===== config.mk =====
export PLATFORM = ihp-sg13g2
export DESIGN_NAME = microphone_sampler
export DESIGN_NICKNAME = d
export VERILOG_FILES = /design/src/rtl/microphone_sampler_pkg.sv /design/src/rtl/microphone_sampler_spi_sclk_gen.sv /design/src/rtl/microphone_sampler.sv
export SDC_FILE = /design/constraint.sdc
export NUM_CORES = 1
export LEC_CHECK = 0
export ABC_AREA = 1
export BUFFER_PORTS_ARGS = -buffer_cell sg13g2_buf_2
export CORE_ASPECT_RATIO = 0.6
export CORE_UTILIZATION = 30
export CTS_BUF_LIST = sg13g2_buf_8
export CTS_CLUSTER_DIAMETER = 100
export DETAILED_ROUTE_END_ITERATION = 16
export SLEW_MARGIN = 25
export SYNTH_ARGS = -nofsm -noshare
export SYNTH_HDL_FRONTEND = slang
export SYNTH_SLANG_ARGS = --single-unit

===== constraint.sdc =====
create_clock -name clk -period 3.7 [get_ports clk]
set_input_delay 0.74 -clock clk [delete_from_list [all_inputs] [get_ports clk]]
set_output_delay 0.74 -clock clk [all_outputs]
set_load 0.005 [all_outputs]

===== src/rtl/microphone_sampler_pkg.sv =====
// Shared types and elaboration-time helpers for the microphone sampler.
package microphone_sampler_pkg;

    // Frame sequencer states.
    typedef enum logic [1:0] {
        ST_IDLE  = 2'd0,
        ST_SHIFT = 2'd1,
        ST_DONE  = 2'd2
    } state_e;

    // Effective sample period. A frame occupies 2*frame_bits SCLK half
    // periods, plus at least one full SCLK period of CS-high recovery
    // before the next frame. Shorter requested periods are raised to that
    // floor so frames can never overlap.
    function automatic int clamp_period(input int sample_period,
                                        input int frame_bits,
                                        input int clk_div);
        int min_period;
        min_period = (2 * frame_bits + 2) * clk_div;
        return (sample_period < min_period) ? min_period : sample_period;
    endfunction

endpackage


===== src/rtl/microphone_sampler_spi_sclk_gen.sv =====
// SCLK half-period divider. While active, it counts CLK_DIV clk cycles
// per half period and emits a one-cycle pulse at each boundary:
// rise_pulse when SCLK should go high, fall_pulse when it should go low.
// Dropping active returns the divider to its idle (SCLK low) phase.
module spi_sclk_gen #(
    parameter int CLK_DIV = 4
) (
    input  logic clk,
    input  logic rst,
    input  logic active,
    output logic rise_pulse,
    output logic fall_pulse
);

    localparam int DIV_W = (CLK_DIV > 1) ? $clog2(CLK_DIV) : 1;

    logic [DIV_W-1:0] div_q, div_d;
    logic             phase_q, phase_d;
    logic             tick;

    // Divider next state and edge pulses.
    always_comb begin
        // NOTE: every signal assigned here gets a value on every path
        // (defaults first), so no latch can be inferred.
        div_d   = div_q;
        phase_d = phase_q;
        tick    = active && (div_q == DIV_W'(CLK_DIV - 1));

        if (!active) begin
            div_d   = '0;
            phase_d = 1'b0;
        end else if (tick) begin
            div_d   = '0;
            phase_d = ~phase_q;
        end else begin
            div_d   = div_q + 1'b1;
        end

        rise_pulse = tick && !phase_q;
        fall_pulse = tick &&  phase_q;
    end

    // Divider state registers.
    always_ff @(posedge clk or posedge rst) begin
        // NOTE: state updates use non-blocking assignments so every flop
        // samples the pre-edge values, independent of statement order.
        if (rst) begin
            div_q   <= '0;
            phase_q <= 1'b0;
        end else begin
            div_q   <= div_d;
            phase_q <= phase_d;
        end
    end

endmodule


===== src/rtl/microphone_sampler.sv =====
// Periodic SPI (mode 0) reader for a serial microphone ADC. Once per
// sample period it lowers CS, clocks FRAME_BITS bits of CMD out on MOSI
// while capturing MISO, then publishes an 8-bit field of the received
// word on `sample` with a one-cycle `sample_valid` strobe.
module microphone_sampler
    import microphone_sampler_pkg::*;
#(
    parameter int                    CLK_DIV       = 4,
    parameter int                    FRAME_BITS    = 16,
    parameter int                    SAMPLE_PERIOD = 2000,
    parameter logic [FRAME_BITS-1:0] CMD           = 16'h0000,
    parameter int                    DATA_MSB      = 11
) (
    output logic       spi_clk,
    output logic       spi_mosi,
    output logic       spi_cs,
    input  logic       spi_miso,
    input  logic       clk,
    input  logic       rst,
    output logic [7:0] sample,
    output logic       sample_valid
);

    localparam int PERIOD = clamp_period(SAMPLE_PERIOD, FRAME_BITS, CLK_DIV);
    localparam int CNT_W  = $clog2(PERIOD);
    localparam int BIT_W  = $clog2(FRAME_BITS + 1);
    // Only the low DATA_MSB+1 bits of the received word can reach the
    // sample field; older bits shift out of the top and are never needed.
    localparam int RX_W   = DATA_MSB + 1;

    state_e                state_q, state_d;
    logic [CNT_W-1:0]      cnt_q, cnt_d;
    logic [BIT_W-1:0]      bit_q, bit_d;
    logic [FRAME_BITS-1:0] tx_q, tx_d;
    logic [RX_W-1:0]       rx_q, rx_d;
    logic                  cs_q, cs_d;
    logic                  sclk_q, sclk_d;
    logic                  mosi_q, mosi_d;
    logic [7:0]            sample_q, sample_d;
    logic                  valid_q, valid_d;

    logic                  sclk_active;
    logic                  sclk_rise;
    logic                  sclk_fall;
    logic                  last_bit;

    assign sclk_active = (state_q == ST_SHIFT);
    assign last_bit    = (bit_q == BIT_W'(FRAME_BITS - 1));

    spi_sclk_gen #(
        .CLK_DIV (CLK_DIV)
    ) u_sclk_gen (
        .clk        (clk),
        .rst        (rst),
        .active     (sclk_active),
        .rise_pulse (sclk_rise),
        .fall_pulse (sclk_fall)
    );

    // Period counter, frame sequencer and shift-register next state.
    always_comb begin
        state_d  = state_q;
        bit_d    = bit_q;
        tx_d     = tx_q;
        rx_d     = rx_q;
        cs_d     = cs_q;
        sclk_d   = sclk_q;
        mosi_d   = mosi_q;
        sample_d = sample_q;
        valid_d  = 1'b0;

        // Free-running so CS falls exactly every PERIOD cycles.
        if (cnt_q == CNT_W'(PERIOD - 1)) begin
            cnt_d = '0;
        end else begin
            cnt_d = cnt_q + 1'b1;
        end

        unique case (state_q)
            ST_IDLE: begin
                if (cnt_q == '0) begin
                    state_d = ST_SHIFT;
                    cs_d    = 1'b0;
                    mosi_d  = CMD[FRAME_BITS-1];
                    tx_d    = CMD << 1;
                    rx_d    = '0;
                    bit_d   = '0;
                end
            end

            ST_SHIFT: begin
                if (sclk_rise) begin
                    sclk_d = 1'b1;
                    rx_d   = {rx_q[RX_W-2:0], spi_miso};
                end
                if (sclk_fall) begin
                    sclk_d = 1'b0;
                    if (last_bit) begin
                        // Frame complete: release CS and publish the result.
                        state_d  = ST_DONE;
                        cs_d     = 1'b1;
                        mosi_d   = 1'b0;
                        sample_d = rx_q[DATA_MSB -: 8];
                        valid_d  = 1'b1;
                    end else begin
                        mosi_d = tx_q[FRAME_BITS-1];
                        tx_d   = tx_q << 1;
                        bit_d  = bit_q + 1'b1;
                    end
                end
            end

            ST_DONE: begin
                state_d = ST_IDLE;
            end

            default: begin
                state_d = ST_IDLE;
            end
        endcase
    end

    // State and output registers; reset aborts any frame in progress.
    always_ff @(posedge clk or posedge rst) begin
        if (rst) begin
            state_q  <= ST_IDLE;
            cnt_q    <= '0;
            bit_q    <= '0;
            tx_q     <= '0;
            rx_q     <= '0;
            cs_q     <= 1'b1;
            sclk_q   <= 1'b0;
            mosi_q   <= 1'b0;
            sample_q <= 8'h00;
            valid_q  <= 1'b0;
        end else begin
            state_q  <= state_d;
            cnt_q    <= cnt_d;
            bit_q    <= bit_d;
            tx_q     <= tx_d;
            rx_q     <= rx_d;
            cs_q     <= cs_d;
            sclk_q   <= sclk_d;
            mosi_q   <= mosi_d;
            sample_q <= sample_d;
            valid_q  <= valid_d;
        end
    end

    assign spi_clk      = sclk_q;
    assign spi_mosi     = mosi_q;
    assign spi_cs       = cs_q;
    assign sample       = sample_q;
    assign sample_valid = valid_q;

endmodule


After elaboration in Yosys (flattened, before gate mapping)
Cells that the tools add are included.
{ "classes": {"addsub": 3, "eq_ne": 10, "mux": 32, "bitwise": 1, "reduce_logical": 15} }
{ "op_table": {"columns": ["cell", "count"], "rows": [
  ["16-bit 2-to-1 mux", 3],
  ["16-bit case mux with 2 select lines", 1],
  ["12-bit 2-to-1 mux", 2],
  ["12-bit case mux with 2 select lines", 1],
  ["5-bit 2-to-1 mux", 3],
  ["1-bit 2-to-1 mux", 12],
  ["2-bit != test, second input constant", 6],
  ["3-bit AND reduction", 4],
  ["11-bit by 1-bit adder with 11-bit output, second input constant", 1],
  ["11-bit equality test, second input constant", 1],
  ["11-bit logical NOT", 1],
  ["11-bit 2-to-1 mux", 1],
  ["2-bit 2-to-1 mux", 5],
  ["5-bit case mux with 2 select lines", 1],
  ["4-bit AND reduction", 2],
  ["5-bit by 1-bit adder with 5-bit output, second input constant", 1],
  ["5-bit by 4-bit equality test with 1-bit output, second input constant", 1],
  ["1-bit case mux with 2 select lines", 2],
  ["2-bit case mux with 2 select lines", 1],
  ["2-bit nonzero test", 2],
  ["1-bit logical AND", 3],
  ["2-bit by 1-bit adder with 2-bit output, second input constant", 1],
  ["2-bit by 1-bit equality test with 1-bit output, second input constant", 1],
  ["2-bit equality test, second input constant", 1],
  ["4 further kinds", 4]
]} }
{ "totals": {"ff_bits": 61, "out_inout_bits": 12} }

Longest topological paths before layout
Gate-level depths: netlist of run 1.
{ "logic_depth": {"depth_word": 5, "depth_mapped": 9} }

By module
A second synthesis of run 1 with hierarchy kept.
{ "unflattened": {"cells_unflattened": 223, "hier_area_um2": 3597.9} }
{ "modules_own_cells": {"columns": ["mod", "instances", "cells_per_inst", "area_each_um2", "seq_area_each_um2"], "rows": [
  ["microphone_sampler", 1, 206, 3336.6, 2008.5],
  ["spi_sclk_gen", 1, 17, 261.3, 147.0]
]} }

Worst setup path after synthesis of run 1
Ideal clock, no wire load.
{ "synth_timing": {"path_kind": "input -> register", "start": "input spi_miso", "end": "register rx_q[0]", "setup_ns": 0.120, "arrival_ns": 0.878, "required_ns": 3.580, "slack_ns": 2.702, "cell_stages": 2, "path_buffers": 0, "path_cell_list": "nand4_1 -> nand2_1"} }
{ "synth_via": {"elab_chain_len": 2} }
{ "synth_lines": {"columns": ["element", "line_no", "source"], "rows": [
  ["from (decl)", "microphone_sampler.sv:17", "input logic spi_miso,"],
  ["12-bit 2-to-1 mux", "microphone_sampler.sv:92", "if (sclk_rise) begin"],
  ["12-bit case mux with 2 select lines", "microphone_sampler.sv:79", "unique case (state_q)"],
  ["to (signal assigned)", "microphone_sampler.sv:141", "rx_q <= rx_d;"],
  ["to (decl)", "microphone_sampler.sv:35", "logic [RX_W-1:0] rx_q, rx_d;"]
]} }
Every way passes these cells. The select of a mux whose other input is x is not followed.
A chain may end at the register's enable or synchronous reset.

==> results.rst, run 1 <==
.. list-table::
   :header-rows: 1

   * - Metric
     - Value
   * - Final-report hold violation count
     - 0
   * - Dominant cells by area after synthesis
     - dfrbpq_1 60%, nand2_1 8.6%, nand3_1 5.8%, inv_1 4.4%, nand4_1 3.9%
   * - Leakage power summed over all cells
     - 503 nW
   * - Setup repair after global routing missed its margin
     - no
   * - Leftover overflow at the end of global routing
     - 0
   * - Clock insertion delay at the later pin of the skew report
     - 0.17 ns
   * - Port Buffers
     - 13
   * - Share of total power in the clock network
     - 31.7%
   * - Critical path origin
     - rst
   * - Number of remaining DRC errors
     - 0
   * - Hold Path Origin
     - cnt_q[0]
   * - FF+latch count, synth
     - 44
   * - Number of synthesis warnings
     - 1
   * - Proportion of layout cells with a drive suffix above 1
     - 12.2%
   * - Residual antenna-violating net count after detailed routing
     - 0
   * - Worst r2r src
     - state_q[0]
   * - Sum of routed wire length over all layers
     - 5.42 mm
   * - CTS tree
     - done
   * - Post-route fraction of the period consumed by the critical path
     - 37.8%
   * - Destination of the critical timing path
     - sample[4]
   * - Initial core utilization
     - 30.9%
   * - Switching Power
     - 0.000127 W
   * - Register clock-pin slew on the reported worst setup and hold paths
     - 0.03 ns
   * - Via-per-instance ratio
     - 5.94
   * - Utilization after layout
     - 34.1%
   * - Post-Syn Area per Cell
     - 16.5 um2
   * - # Post-CTS Setup Buffers
     - 0
   * - Total of max-cap violations
     - 0
   * - Core Area
     - 11700 um2
   * - Initial detailed-routing violation count
     - 95
   * - Number of clock buffers inserted by TritonCTS
     - 9
   * - Die extent in y
     - 120 um
   * - Post_cts resized
     - 0
   * - Most common library cells after synthesis
     - 44 x dfrbpq_1, 43 x nand2_1, 29 x inv_1
   * - Status
     - completed
   * - Vias
     - 1510
   * - Antenna diode instance count
     - 0
   * - Share of total power in sequential cells
     - 67.2%
   * - Type of element capturing the critical path
     - asynchronous set/reset pin
   * - Startpoint-to-endpoint class of the critical path
     - in -> async
   * - Final Max Slew Viols
     - 0
   * - Cell at the root of the clock tree
     - buf_8
   * - Number of max-fanout violations in the final report
     - 0
   * - Sinks on Clock Net
     - 44
   * - Filler cell count
     - 749
   * - Top-area cell type share of the netlist area
     - 59.5%
   * - Cell area after technology mapping
     - 3620 um2
   * - Worst vdd ir
     - 1.58 mV
   * - End of the worst register-to-register path
     - sample[1]
   * - Cell type with the largest total area after synthesis
     - dfrbpq_1
   * - Maximum buffer depth of the clock tree
     - 2
   * - Final setup violating endpoints
     - 0
   * - Power per standard cell area
     - 237 nW/um2
   * - Setup skew after layout
     - 0.00311 ns
   * - Largest fanout of any net on the critical path
     - 8
   * - Count of inserted tapcells
     - 0
   * - Via count of the first global-routing pass
     - 1642
   * - DR WL/cell
     - 21.3 um
   * - Die area
     - 21200 um2
   * - Total I/O pin count
     - 15
   * - Horizontal die dimension
     - 177 um
   * - Share of total power consumed by net switching
     - 13.4%
   * - Number of unique standard cell types used by synthesis
     - 23
   * - Sequential-to-total area share from yosys stat
     - 59.5%
   * - Signed area change from the synthesized netlist to the final layout
     - 10.4%
   * - Final weighted congestion in routability-driven placement
     - 0.465
   * - Site row count
     - 22
   * - Dpl ws
     - 2.11 ns
   * - Register-to-Register Setup Slack
     - 2.33 ns
   * - Peak clock frequency supported by timing
     - 715 MHz
   * - Most used standard cell by instance count after synthesis
     - dfrbpq_1
   * - Shortest period the worst path allows
     - 1.40 ns
   * - Worst Path Required
     - 3.69 ns
   * - Relative max-transition margin
     - 88.9%
   * - Antenna violations before repair
     - 0
   * - Worst slew pin tran
     - 0.279 ns
   * - # hold bufs at CTS
     - 0
   * - Wire length of the first global-routing pass
     - 9.19 mm
   * - Internal
     - 0.000818 W
   * - Total routing resource utilization after global routing
     - 3.82%
   * - Pin count of the biggest net entering global routing
     - 9
   * - Sort of element at the start of the critical path
     - input port
   * - Path category of the worst min-delay check
     - reg -> reg
   * - Arrival @ worst endpoint
     - 1.38 ns
   * - Final cell area excluding filler cells
     - 4000 um2
   * - Fraction of power consumed by combinational cells
     - 1.0%
   * - Net count of the mapped netlist
     - 223
   * - Most used flip-flop cell after synthesis
     - dfrbpq_1
   * - Worst-case reg-to-reg path depth
     - 9
   * - Gate count of the mapped netlist
     - 220
   * - Worst-case setup margin in the final layout
     - 2.30 ns
   * - Post-layout nets
     - 255
   * - DR pass1 iterations
     - 4
   * - H-tree level count
     - 3
   * - Placed Area
     - 3760 um2
   * - Total Neg Setup Slack
     - 0 ns
   * - DPL Wire Length
     - 4.09 mm
[cell families after synthesis]
group	Yosys count	synth area share [%]
AOI/OAI and AO/OA	14	3.51
xor gates and xnor gates	3	1.20
buffers and inverters	38	7.11
DFF	44	59.5
other	1	0.200
and+or+nand+nor	120	28.5
[stage by stage]
stage / std cells / hold WS, ns / total power (W)
CTS: 254 / 0.276 / 0.000953
global placement: 241 / 0.259 / 0.000650
detailed placement: 241 / 0.267 / 0.000651
finish: 254 / 0.271 / 0.000946
global route: 254 / 0.292 / 0.000972
floorplan: 220 / 0.246 / 0.000647
[metal layers]
metal	GRT usage (%)	wire, um
Metal2	7.92	2590
Metal3	7.38	2810
Metal4	0	13
Metal5	0	0
[critical path: stages]
cell	delay [ns]
buf_2	0.06
inv_1	0.09
buf_1	0.23
buf_1	0.27
[cells in the final DEF (no fill, tap or decap), types with 2 or more instances in the layout]
cell,Yosys,final
a21oi_1,2,2
buf_1,5,16
buf_2,1,13
buf_8,2,9
dfrbpq_1,44,44
inv_1,29,33
nand2_1,43,43
nand2_2,3,3
nand2b_1,3,3
nand3_1,23,23
nand4_1,13,13
nor2_1,17,17
nor2_2,2,2
nor2b_1,3,3
nor2b_2,2,2
nor3_1,8,8
o21ai_1,12,12
xnor2_1,3,3
[state kept, by name, indices dropped and copies added, names as in the netlist]
register / flops
bit_q: 5
cnt_q: 11
rx_q: 12
sample: 8
sample_valid: 1
spi_clk: 1
spi_cs: 1
state_q: 2
u_sclk_gen.div_q: 2
u_sclk_gen.phase_q: 1
[area by class of cell]
type                       instances  area [um2]  area share (%)
clock buffer                       9         212            5.31
inverter                          30         165            4.13
timing repair buffer              29         234            5.86
tie                                1        7.26           0.182
sequential                        44        2160            53.9
clock inverter                     4        21.8           0.545
multi-input combinational        137        1200            30.0
[how the worst min path moves through the flow]
stage	depth (start not counted)	endpoint
final	1	cnt_q[0]
after detailed placement	1	cnt_q[0]
after floorplan	1	u_sclk_gen.div_q[0]
after CTS	1	cnt_q[0]
after global routing	1	cnt_q[0]
after global placement	1	cnt_q[0]
[power groups by stage]
stage	sequential [W]	combinational, W	clock [W]
finish	0.000636	0.00000975	0.000300
floorplan	0.000641	0.00000615	0
global route	0.000635	0.0000111	0.000326
CTS	0.000635	0.0000101	0.000307
global placement	0.000641	0.00000956	0
detailed placement	0.000641	0.00000995	0
(Power assumes the default switching activity.)
==> run 2, diff against run 1 <==
- ABC_AREA: 1 -> 0
- clock period: 3.7 -> 1.2 ns (I/O delays scaled with it)
==> results.rst, run 2 <==
.. list-table::
   :header-rows: 1

   * - Metric
     - Value
   * - Status
     - completed
   * - Peak clock frequency supported by timing
     - 910 MHz
   * - Residual antenna-violating net count after detailed routing
     - 0
   * - Wire length of the first global-routing pass
     - 8.70 mm
   * - Sum of routed wire length over all layers
     - 5.30 mm
   * - Vias
     - 1336
   * - Antenna diode instance count
     - 0
   * - Number of clock buffers inserted by TritonCTS
     - 9
   * - Pin count of the biggest net entering global routing
     - 9
   * - Final setup violating endpoints
     - 0
   * - Net count of the mapped netlist
     - 180
   * - Total of max-cap violations
     - 0
   * - DR pass1 iterations
     - 4
   * - Power per standard cell area
     - 733 nW/um2
   * - # hold bufs at CTS
     - 0
   * - Initial detailed-routing violation count
     - 37
   * - Antenna violations before repair
     - 0
   * - Die area
     - 20400 um2
   * - Number of max-fanout violations in the final report
     - 0
   * - Maximum buffer depth of the clock tree
     - 2
   * - Startpoint-to-endpoint class of the critical path
     - reg -> reg
   * - Largest register FFs
     - 12
   * - Final-report hold violation count
     - 0
   * - Number of remaining DRC errors
     - 0
   * - Path category of the worst min-delay check
     - in -> reg
   * - Proportion of layout cells with a drive suffix above 1
     - 14.0%
   * - Share of total power in the clock network
     - 31.9%
   * - Share of total power consumed by net switching
     - 13.7%
   * - Worst slew pin tran
     - 0.271 ns
   * - Final Max Slew Viols
     - 0
   * - Post-layout nets
     - 229
   * - Arrival @ worst endpoint
     - 1.14 ns
   * - Dpl ws
     - 0.102 ns
   * - Sinks on Clock Net
     - 44
   * - Register clock-pin slew on the reported worst setup and hold paths
     - 0.03 ns
   * - Signed area change from the synthesized netlist to the final layout
     - 16.1%
   * - Switching Power
     - 0.000401 W
   * - Hold Crit Depth
     - 3
   * - DPL Wire Length
     - 4.00 mm
   * - Largest fanout of any net on the critical path
     - 7
   * - Total I/O pin count
     - 15
   * - Site row count
     - 21
   * - Horizontal die dimension
     - 173 um
   * - Initial core utilization
     - 31.4%
   * - Via-per-instance ratio
     - 5.86
   * - Total routing resource utilization after global routing
     - 3.89%
   * - Most used flip-flop cell after synthesis
     - dfrbpq_1
   * - Count of inserted tapcells
     - 0
   * - Cell type with the largest total area after synthesis
     - dfrbpq_1
   * - Post-Syn Area per Cell
     - 19.4 um2
   * - CTS tree
     - done
   * - Type of element capturing the critical path
     - flop
   * - Number of non-filler instances in the completed layout
     - 228
   * - Setup repair after global routing missed its margin
     - yes
   * - Sequential-to-total area share from yosys stat
     - 62.7%
   * - Dominant cells by area after synthesis
     - dfrbpq_1 63%, nand2_1 7.4%, o21ai_1 5.5%, mux2_1 5.3%, xnor2_1 3.0%
   * - Largest reg by FF count
     - rx_q
   * - Sum of internal, switching and leakage power
     - 0.00293 W
   * - Sort of element at the start of the critical path
     - flop
   * - FF+latch count, synth
     - 44
   * - Core Area
     - 10900 um2
   * - Setup skew after layout
     - 0.00282 ns
   * - Most common cell after layout, fill and taps aside
     - dfrbpq_1
   * - H-tree level count
     - 3
   * - Most frequent cells in the layout
     - 44 x dfrbpq_1, 34 x nand2_1, 27 x buf_1, 21 x o21ai_1, 14 x buf_2
   * - Most common library cells after synthesis
     - 44 x dfrbpq_1, 35 x nand2_1, 21 x o21ai_1
   * - DR WL/cell
     - 23.2 um
   * - Cell area after technology mapping
     - 3440 um2
   * - Number of synthesis warnings
     - 1
   * - Worst-case reg-to-reg path depth
     - 5
   * - Worst vdd ir
     - 10.0 mV
   * - Via count of the first global-routing pass
     - 1414
   * - Worst-case setup margin in the final layout
     - 0.101 ns
   * - Die extent in y
     - 118 um
   * - Relative max-transition margin
     - 89.2%
   * - Fraction of power consumed by combinational cells
     - 1.2%
   * - Port Buffers
     - 13
   * - Final weighted congestion in routability-driven placement
     - 0.464
   * - Cell at the root of the clock tree
     - buf_8
   * - Worst Path Required
     - 1.24 ns
   * - Leakage power summed over all cells
     - 451 nW
   * - Leftover overflow at the end of global routing
     - 0
   * - Internal
     - 0.00253 W
   * - Gate count of the mapped netlist
     - 177
   * - # placed instances
     - 214
   * - Number of unique standard cell types used by synthesis
     - 26
   * - Post-route fraction of the period consumed by the critical path
     - 91.6%
   * - Most used standard cell by instance count after synthesis
     - dfrbpq_1
   * - Top-area cell type share of the netlist area
     - 62.7%
   * - Clock insertion delay at the later pin of the skew report
     - 0.17 ns
   * - Share of total power in sequential cells
     - 66.9%
   * - Shortest period the worst path allows
     - 1.10 ns
run 2: cell types whose count changed after synthesis, moves of 3 or more:
cell     delta
mux2_1     +10
nand2_2     -3
nand2_1     -8
inv_1      -20
nand3_1    -20
nor2b_1     -3
nor2_1      -4
nand4_1     -9
o21ai_1     +9
xnor2_1     +4
xor2_1      +3
run 2: routing by layer:
metal / share of wire, % / vias up / wire length [um] / track usage [%]
Metal5: 0 / - / 0 / 0
Metal4: 0.49 / 0 / 26 / 0
Metal3: 58 / 12 / 3060 / 7.90
Metal2: 42 / 597 / 2210 / 7.52
Metal1: - / 727 / - / -
run 2: repair_timing:
item,in CTS,in global routing
setup buffers,0,1
gates resized for setup,0,3
endpoints found under the setup margin,0,21
run 2: worst paths after layout:
check                            from  endpoint  slack, ns
max                        state_q[0]   rx_q[2]       0.10
min                          spi_miso   rx_q[0]       0.24
max reg2reg                state_q[0]   rx_q[2]       0.10
min reg2reg                   rx_q[0]   rx_q[0]       0.28
max in group asynchronous         rst   rx_q[2]       0.58
min in group asynchronous         rst    spi_cs       0.43
run 2: power by group through the flow:
stage / clock, W / combinational, W / sequential, W
CTS: 0.000947 / 0.0000348 / 0.00196
global placement: 0 / 0.0000339 / 0.00198
detailed placement: 0 / 0.0000347 / 0.00198
global route: 0.00100 / 0.0000393 / 0.00196
finish: 0.000933 / 0.0000341 / 0.00196
floorplan: 0 / 0.0000211 / 0.00197
run 2: final cells by class:
class                   instances  area [um2]
inverters                      10        61.7
flip-flops and latches         44        2160
multi-input cells             117        1180
fillers                       699        6950
repair buffers                 43         352
tie cells                       1        7.26
clock inverters                 4        21.8
clock buffers                   9         212
run 2: through the flow:
step           utilization (%)  instance area (um2)  TNS, ns  hold WS [ns]
4_1_cts                   36.3                 3970        0         0.228
5_1_grt                   36.5                 3990  -0.0108         0.240
3_5_place_dp              34.2                 3740        0         0.276
3_3_place_gp              34.2                 3740        0         0.274
2_1_floorplan                -                 3440        0         0.257
6_report                  36.5                 3990        0         0.239
run 2: cells by family after synthesis:
logic type                Yosys count  synth area share, %
other                               1                0.211
AOI/OAI and AO/OA                  24                 6.55
xor gates and xnor gates           10                 4.22
DFF                                44                 62.7
and+or+nand+nor                    73                 18.1
muxes                              10                 5.28
buffers and inverters              15                 2.96
run 2: critical path, cell delays in order (launching register included):
cell and delay, ns:
dfrbpq_1 0.20, nor4_1 0.21, and4_1 0.21, nor2_1 0.11, buf_1 0.13, o21ai_1 0.10
==> run 3, diff against run 2 <==
- CTS_BUF_LIST: sg13g2_buf_8 -> default
==> results.rst, run 3 (synthesized netlist as in run 2, its figures left out) <==
.. list-table::
   :header-rows: 1

   * - Metric
     - Value
   * - Status
     - completed
   * - Sort of element at the start of the critical path
     - flop
   * - Number of clock buffers inserted by TritonCTS
     - 9
   * - Vias
     - 1313
   * - Wire length of the first global-routing pass
     - 8.73 mm
   * - Hold Path Origin
     - spi_miso
   * - Die area
     - 20400 um2
   * - Initial core utilization
     - 31.4%
   * - Horizontal die dimension
     - 173 um
   * - Critical path's top delay family
     - simple AND/OR/NAND/NOR gates
   * - Setup repair after global routing missed its margin
     - no
   * - Sinks on Clock Net
     - 44
   * - Port Buffers
     - 13
   * - Relative max-transition margin
     - 88.7%
   * - DRT Metal2 WL
     - 2.21 mm
   * - Filler cell count
     - 709
   * - DR WL/cell
     - 23.3 um
   * - Total routing resource utilization after global routing
     - 3.92%
   * - Via-per-instance ratio
     - 5.76
   * - Final cell area excluding filler cells
     - 3930 um2
   * - Largest fanout of any net on the critical path
     - 4
   * - Antenna diode instance count
     - 0
   * - Total I/O pin count
     - 15
   * - Clock insertion delay at the later pin of the skew report
     - 0.23 ns
   * - DPL Wire Length
     - 4.00 mm
   * - Proportion of layout cells with a drive suffix above 1
     - 14.9%
   * - Final setup violating endpoints
     - 0
   * - Routed length on Metal4
     - 64 um
   * - Fraction of power consumed by combinational cells
     - 1.3%
   * - Number of max-fanout violations in the final report
     - 0
   * - Switching Power
     - 0.000349 W
   * - Count of inserted tapcells
     - 0
   * - Setup skew after layout
     - 0.00674 ns
   * - Share of total power in the clock network
     - 23.4%
   * - Placed Area
     - 3740 um2
   * - Post-route fraction of the period consumed by the critical path
     - 91.8%
   * - Worst path slowest cell
     - dfrbpq_1
   * - Signed area change from the synthesized netlist to the final layout
     - 14.4%
   * - Total Neg Setup Slack
     - 0 ns
   * - End of the worst register-to-register path
     - cnt_q[9]
   * - Residual antenna-violating net count after detailed routing
     - 0
   * - Final weighted congestion in routability-driven placement
     - 0.464
   * - Via count of the first global-routing pass
     - 1414
   * - Leakage power summed over all cells
     - 451 nW
   * - Crit path buf inv count
     - 1
   * - Maximum buffer depth of the clock tree
     - 2
   * - Type of element capturing the critical path
     - flop
   * - Leftover overflow at the end of global routing
     - 0
   * - Post-layout nets
     - 229
   * - Die extent in y
     - 118 um
   * - Critical-path cell list
     - and4_1 -> buf_1 -> and3_2 -> nand3_1 -> nand3b_1 -> o21ai_1
   * - Peak clock frequency supported by timing
     - 908 MHz
   * - Area taken by flip-flops and latches
     - 2160 um2
   * - Sum of routed wire length over all layers
     - 5.31 mm
   * - Largest reg by FF count
     - rx_q
   * - Final Max Slew Viols
     - 0
   * - Core Area
     - 10900 um2
   * - Shortest period the worst path allows
     - 1.10 ns
   * - Peak per-stage delay on the critical path
     - 0.23 ns
   * - Register-to-Register Setup Slack
     - 0.1 ns
   * - Worst-case reg-to-reg path depth
     - 6
   * - H-tree level count
     - 3
   * - Largest register FFs
     - 12
   * - Arrival @ worst endpoint
     - 1.21 ns
   * - CTS tree
     - done
   * - Metal3 wire length
     - 3.03 mm
   * - Worst r2r src
     - cnt_q[2]
   * - Share of total power in sequential cells
     - 75.3%
   * - Antenna violations before repair
     - 0
   * - Total of max-cap violations
     - 0
   * - Pin count of the biggest net entering global routing
     - 9
   * - Final-report hold violation count
     - 0
   * - End point of the worst hold path
     - rx_q[0]
   * - Max Used Layer
     - Metal5
   * - Multi-input combinational cell area
     - 1200 um2
   * - Startpoint-to-endpoint class of the critical path
     - reg -> reg
   * - Power per standard cell area
     - 660 nW/um2
   * - Path category of the worst min-delay check
     - in -> reg
   * - Share of total power consumed by net switching
     - 13.5%
   * - Initial detailed-routing violation count
     - 27
   * - Internal
     - 0.00224 W
   * - Number of remaining DRC errors
     - 0
   * - Register clock-pin slew on the reported worst setup and hold paths
     - 0.04 ns
   * - Worst slew pin tran
     - 0.284 ns
   * - Worst Path Required
     - 1.31 ns
   * - Most frequent cells in the layout
     - 44 x dfrbpq_1, 34 x nand2_1, 27 x buf_1, 21 x o21ai_1, 14 x buf_2
   * - Worst vdd ir
     - 7.38 mV
   * - Hold Crit Depth
     - 3
   * - Site row count
     - 21
   * - DR pass1 iterations
     - 4
   * - Cell at the root of the clock tree
     - buf_4
   * - Most common cell after layout, fill and taps aside
     - dfrbpq_1
-- run 3: tightest hold or removal path: cells and delay by family --
kind,cells,cell delay (ns)
AOI/OAI and AO/OA,1,0.05
buffers and inverters,1,0.06
and+or+nand+nor,1,0.03
-- run 3: repair_timing --
item,4_1_cts,5_1_grt
hold buffers,0,0
gates resized for setup,0,5
setup buffers,0,1
endpoints found under the setup margin,0,24
-- run 3: routing by layer --
| metal | up-vias | track usage (%) |
|---|---|---|
| Metal5 | - | 0 |
| Metal4 | 3 | 0 |
| Metal3 | 10 | 7.89 |
| Metal2 | 574 | 7.70 |
| Metal1 | 726 | - |
-- run 3: layout make-up --
class,instances,area share [%]
multi-input cells,117,30.6
tie cells,1,0.185
repair buffers,43,8.96
flip-flops and latches,44,54.8
inverters,10,1.57
clock buffers,9,3.32
clock inverters,4,0.554
-- run 3: metrics by stage --
| step | std cells | hold WS [ns] | util [%] | setup slack [ns] | total power, W |
|---|---|---|---|---|---|
| finish | 228 | 0.183 | 35.9 | 0.0986 | 0.00259 |
| global placement | 214 | 0.274 | 34.2 | 0.0940 | 0.00201 |
| detailed placement | 214 | 0.276 | 34.2 | 0.102 | 0.00201 |
| global route | 228 | 0.165 | 35.9 | 0.000621 | 0.00267 |
| floorplan | 177 | 0.257 | - | 0.130 | 0.00200 |
| CTS | 227 | 0.163 | 35.6 | 0.0913 | 0.00262 |
-- run 3: worst max-delay path by stage --
stage	slack, ns	from	endpoint	cells after the start
floorplan	0.13	state_q[0]	bit_q[0]	4
global placement	0.09	state_q[0]	bit_q[2]	5
detailed placement	0.10	state_q[0]	bit_q[3]	5
CTS	0.09	state_q[0]	bit_q[1]	5
global route	0.0006	cnt_q[6]	cnt_q[6]	6
finish	0.1	cnt_q[2]	cnt_q[9]	6
-- run 3: power by group through the flow --
stage	combinational, W	sequential (W)	clock (W)
after floorplan	0.0000211	0.00197	0
after global placement	0.0000339	0.00198	0
after detailed placement	0.0000347	0.00198	0
after CTS	0.0000348	0.00195	0.000630
after global routing	0.0000393	0.00195	0.000685
final	0.0000342	0.00195	0.000606
